==> src/rtl/slow_clock_pkg.sv <==
// Shared serial constants: system clock, baud rate
// and the default clocks-per-bit divider.
package slow_clock_pkg;

  localparam int unsigned CLK_HZ = 50_000_000;
  localparam int unsigned BAUD = 115_200;
  localparam int unsigned DIV_DEFAULT = CLK_HZ / BAUD;

endpackage

==> src/rtl/sync_2ff.sv <==
// Two-flop synchronizer for one async level.
// Resets to 1 so an idle-high line sees no edge.
module sync_2ff (
  input  logic CLK,
  input  logic RST_N,
  input  logic d,
  output logic q
);

  logic s1_q, s1_d;
  logic s2_q, s2_d;

  always_comb begin
    s1_d = d;
    s2_d = s1_q;
  end

  always_ff @(posedge CLK or negedge RST_N) begin
    if (!RST_N) begin
      s1_q <= 1'b1;
      s2_q <= 1'b1;
    end else begin
      s1_q <= s1_d;
      s2_q <= s2_d;
    end
  end

  assign q = s2_q;

endmodule

==> src/rtl/slow_clock.sv <==
// Bit-rate clock recovered from a serial line.
// SCLK falls mid-bit; every line edge restarts the period.
module slow_clock
  import slow_clock_pkg::*;
#(
  parameter int unsigned DIV = DIV_DEFAULT
) (
  input  logic CLK,
  input  logic RST_N,
  input  logic SYNC,
  output logic SCLK
);

  localparam int unsigned HALF = DIV / 2;
  localparam int unsigned CW = $clog2(DIV);
  localparam logic [CW-1:0] CNT_LAST = CW'(DIV - 1);
  localparam logic [CW-1:0] CNT_HALF = CW'(HALF);

  logic          s2;
  logic          s3_q, s3_d;
  logic          sync_edge;
  logic [CW-1:0] cnt_q, cnt_d;
  logic [CW-1:0] cnt_inc;
  logic          sclk_q, sclk_d;

  sync_2ff u_sync (
    .CLK   (CLK),
    .RST_N (RST_N),
    .d     (SYNC),
    .q     (s2)
  );

  assign sync_edge = s2 ^ s3_q;
  assign cnt_inc = cnt_q + CW'(1);

  // A line edge outranks the period wrap so resync is immediate.
  always_comb begin
    s3_d   = s2;
    cnt_d  = cnt_q;
    sclk_d = sclk_q;
    if (sync_edge) begin
      cnt_d  = '0;
      sclk_d = 1'b1;
    end else if (cnt_q == CNT_LAST) begin
      cnt_d  = '0;
      sclk_d = 1'b1;
    end else begin
      cnt_d = cnt_inc;
      if (cnt_inc == CNT_HALF) begin
        sclk_d = 1'b0;
      end
    end
  end

  always_ff @(posedge CLK or negedge RST_N) begin
    if (!RST_N) begin
      s3_q   <= 1'b1;
      cnt_q  <= '0;
      sclk_q <= 1'b1;
    end else begin
      s3_q   <= s3_d;
      cnt_q  <= cnt_d;
      sclk_q <= sclk_d;
    end
  end

  assign SCLK = sclk_q;

endmodule

==> config.mk <==
export PLATFORM = ihp-sg13g2
export DESIGN_NAME = slow_clock
export DESIGN_NICKNAME = d
export VERILOG_FILES = /design/src/rtl/slow_clock_pkg.sv /design/src/rtl/sync_2ff.sv /design/src/rtl/slow_clock.sv
export SDC_FILE = /design/constraint.sdc
export NUM_CORES = 1
export LEC_CHECK = 0
export ABC_AREA = 0
export BUFFER_PORTS_ARGS = -buffer_cell sg13g2_buf_1
export CORE_AREA = 25 25 88 91
export CTS_BUF_LIST = sg13g2_buf_8
export CTS_CLUSTER_DIAMETER = 60
export DETAILED_ROUTE_END_ITERATION = 12
export DIE_AREA = 0 0 113 116
export GPL_TIMING_DRIVEN = 0
export PLACE_DENSITY = 0.56
export RECOVER_POWER = 25
export SLEW_MARGIN = 20
export SYNTH_ARGS = -nofsm -noshare
export SYNTH_HDL_FRONTEND = slang
export SYNTH_HIERARCHICAL = 1
export SYNTH_SLANG_ARGS = --single-unit
export TNS_END_PERCENT = 30
==> constraint.sdc <==
create_clock -name CLK -period 0.8 [get_ports CLK]
set_input_delay 0.08 -clock CLK [delete_from_list [all_inputs] [get_ports CLK]]
set_output_delay 0.08 -clock CLK [all_outputs]
set_load 0.02 [all_outputs]
# Word-level counts from Yosys, hierarchy flattened

Index checks and enable logic that the tools add are counted.

Bits in registers: 13
Bits of input ports: 3
Output and inout bits: 1
Logic and storage cells: 15

Add/sub/neg operators: 1
Equality and inequality tests: 2
Muxes and demuxes: 5
Bitwise gates (word level): 1
Reduce and logical (&&, ||, !) cells: 1

Operators by type and width:

| kind                                                | number |
|---|---|
| two-way mux 9 bit                                   | 2 |
| adder 9 x 1 -> 9 bit, second input constant         | 1 |
| equality test 9 x 8 -> 1 bit, second input constant | 1 |
| equality test 9 bit, second input constant          | 1 |
| two-way mux 1 bit                                   | 3 |
| nonzero test 3 bit                                  | 1 |
| XOR 1 bit                                           | 1 |

# Longest topological paths before layout

Depth after elaboration: 5
Depth in mapped cells: 4
Mapped depth without buffers: 4

# By module

Netlist, hierarchy kept.

By module, submodules not included:

| module     | times used | cells each | area an instance (µm²) | seq. area each (µm²) |
|---|---|---|---|---|
| slow_clock | 1          | 50         | 919.9                  | 538.9 |
| sync_2ff   | 1          | 4          | 112.5                  | 98.0 |

# Worst setup path before layout

OpenSTA, ideal clock, no wires.

Path kind: register to register
Start point: register cnt_q[0]
End point: register cnt_q[8]
Setup time: 120 ps
Data arrival time: 741 ps
Data required time: 680 ps
Setup slack: -61 ps
Cell stages (with the launch flop): 5
Buffers on the path: 0
Clock period less this slack: 861 ps
Path through: dfrbpq_1 > and4_2 > nand4_1 > xor2_1 > nor2_2

Cells in the longest elaborated chain, start to end: 3
Elaborated cells on any way between the ends: 4
Those cells by class: add/sub (1); eq/ne (1); mux (2)

Ends and longest elaborated chain:

| element                                                            | line                               | source |
|---|---|---|
| from (decl)                                                        | slow_clock.sv:22                   | `logic [CW-1:0] cnt_q, cnt_d;` |
| from (signal assigned)                                             | slow_clock.sv:62                   | `cnt_q <= cnt_d;` |
| adder 9 x 1 -> 9 bit / equality test 9 bit (equally long branches) | slow_clock.sv:34, slow_clock.sv:44 |  |
| two-way mux 9 bit *                                                | slow_clock.sv:44                   | `end else if (cnt_q == CNT_LAST) begin` |
| two-way mux 9 bit *                                                | slow_clock.sv:41                   | `if (sync_edge) begin` |
| named net cnt_d[8]                                                 | slow_clock.sv:22                   |  |

The timed path passes the listed nets; every way through them passes the cells marked *.
A chain may end at the register's enable or synchronous reset.

# Worst setup path after layout

Start point: register cnt_q[1]
End point: register cnt_q[5]

The elaborated chain is that of the path after synthesis.

==> results.md <==
- Status: finished with violations
- Failing checks: setup timing
- Unrepaired setup endpoints after global routing: true
- 1st-iter DRT viols: 20
- IO Pins: 4
- Hold_ws: 64.3 ps
- Max-slew violation count: 0
- Post-synth cell types: 15
- CP max-delay cell: a21o_2
- Wire length per cell: 20.6 um
- Final core occ: 0.320
- WP data arrival: 840 ps
- First-pass GRT wire length: 2.35 mm
- Yosys synthesis warning count: 4
- Seq pwr share: 0.631
- Vias in the first global route: 405
- Number of remaining DRC errors: 0
- Die Ht: 116 um
- Root Buffer Master: buf_8
- Final worst-path cycle share: 1.04
- Global-route Metal2 utilization: 0.0411
- Die width: 113 um
- Area of the core: 4010 um^2
- Skew-Pair Late Insertion Delay: 130 ps
- Row cnt: 17
- Total Nets Final: 78
- Total number of H-tree levels: 1
- Vias: 399
- Number of port buffers: 3
- CTS tree: built
- Worst reg2reg setup slack: -30 ps
- Slew headroom: 0.915
- WP buf/inv: 1
- Vias/cell: 5.39
- Worst path top cell family by delay: simple AND/OR/NAND/NOR gates
- Net Sw Power: 0.218 mW
- Required time worst endpoint: 810 ps
- Flops & latches, synth: 13
- Worst setup EP type: register
- Hold Crit Depth: 2
- Switching Share: 0.148
- Crit path launch type: register
- Syn Nets: 57
- Commonest non-fill, non-tap cell in the layout: buf_1
- Diodes inserted: 0
- Fin Setup TNS: -121 ps
- Cells after Synth: 54
- CP Class: register to register
- Least-Margin Pin Slew: 213 ps
- # setup viols final: 6
- Largest net degree at the start of global routing: 9
- Final worst slack: -28.5 ps
- Antenna violations before repair: 0
- Drt pass-1 iters: 4
- Grt ovf: 0
- Global Route Metal3 Usage: 0.0297
- CP max stage delay: 210 ps
- Fin area: 1280 um^2
- DIE AREA: 13100 um^2
- Max Fclk: 1210 MHz
- Tmin final: 828 ps
- Clock Tree Buf Depth: 2
- Initial core utilization: 0.257
- Internal Dissipation: 1.26 mW
- GP Congestion: 0.462
- Critical Path, Cell by Cell: buf_8 > nor4_2 > a21o_2 > nor2_1
- TritonCTS buffer count: 3
- Post-Route WL: 1.52 mm
- Clock network power share: 0.292
- Most frequent cells in the layout: buf_1 (13), dfrbpq_1 (7), inv_1 (7), nor2_1 (7)
- Worst clock skew: 0.374 ps
- Layout cell share with drive strength beyond 1: 0.270
- Total GRT Usage: 0.0175
- CP Depth: 4
- Tap cells: 0
- Post-DP Area: 1070 um^2
- Leak: 176 nW
- Maximum vdd drop: 10900 uV
- R2R depth: 4
- Gr busiest metal: Metal2
- Mean area per synthesized cell: 19.1 um^2
- Crit path max fanout: 6
- DP HPWL: 1.00 mm
- Detail Route Antenna Nets: 0
- Max-fanout violation count: 0
- Post-route insts no fill: 74
- Comb power frac: 0.077
- Num Clock Sinks: 13
- Synthesized area: 1030 um^2
- Metal4 Usage GRT: 0
- Post-placement cell count: 59
- HP Class: input port to register
- Area growth from synthesis to layout: 24.3%
- Power per Cell Area: 1150 nW/um^2
- Sequential share of the synthesized area: 0.617
- Clock transition at the registers of the reported paths: 30 ps
- Max-cap viol count: 0
- Final hold vios: 0
-- stage by stage --
step	setup WS, ps	total power [mW]
after detailed placement	-94.1	0.996
after global placement	-107	0.993
final	-28.5	1.47
after CTS	-26.7	1.45
after floorplan	-4.99	0.973
after global routing	-63.2	1.53
-- sequential cells by signal (all words and copies together) (netlist names) --
register / cells
s3_q: 1
u_sync/s1_q: 1
cnt_q: 9
u_sync/q: 1
SCLK: 1
-- worst paths after layout --
check,start,to
max,cnt_q[1],cnt_q[5]
min,SYNC,u_sync/s1_q
max reg2reg,cnt_q[1],cnt_q[5]
min reg2reg,u_sync/s1_q,u_sync/q
max in group asynchronous,RST_N,cnt_q[1]
min in group asynchronous,RST_N,cnt_q[5]
-- power by group through the flow --
stage | clock network (mW) | registers [mW] | logic (mW)
6_report | 0.430 | 0.931 | 0.113
2_1_floorplan | 0 | 0.943 | 0.0297
4_1_cts | 0.439 | 0.927 | 0.0822
5_1_grt | 0.469 | 0.933 | 0.125
3_5_place_dp | 0 | 0.948 | 0.0472
3_3_place_gp | 0 | 0.948 | 0.0458
-- worst reg2reg max path, stage delays in order (launching register included) --
cell and delay [ps]:
dfrbpq_2 190, buf_8 80, nor4_2 180, a21o_2 210, nor2_1 60
-- layout make-up --
cell class	count	area [um^2]
Multi-Input combinational cell	33	376
Timing Repair Buffer	16	136
Clock buffer	3	70.8
Inverter	8	47.2
Sequential cell	13	648
Clock inverter	1	5.44
Fill cell	265	2730
-- layer usage --
metal / wire, um / up-vias
Metal1: - / 223
Metal2: 845 / 174
Metal3: 664 / 2
Metal4: 12 / 0
Metal5: 0 / -
-- timing repair --
| item | in CTS | in global routing |
|---|---|---|
| resized for setup | 4 | 5 |
| pin swaps | 5 | 7 |
| hold buffers | 0 | 0 |
| setup buffers | 6 | 5 |
| endpoints found under the setup margin | 7 | 8 |
-- Yosys cell counts --
library cell  count  area, um^2
nor2_2            1        10.9
nand4_1           1        10.9
dfrbpq_1         13         637
nor2_1            8        58.1
and2_1            1        9.07
a21oi_1           1        9.07
inv_2             2        14.5
inv_1             6        32.7
xnor2_1           6        87.1
and4_2            1        16.3
xor2_1            3        43.5
nand3_1           4        36.3
nor4_1            3        32.7
a21o_1            1        12.7
nand2_1           3        21.8
-- cell families after synthesis --
family / share of synthesized area
buf+inv: 0.0457
simple gates: 0.190
xor+xnor: 0.127
compound gates: 0.0211
flops: 0.617
(Power assumes the default switching activity.)
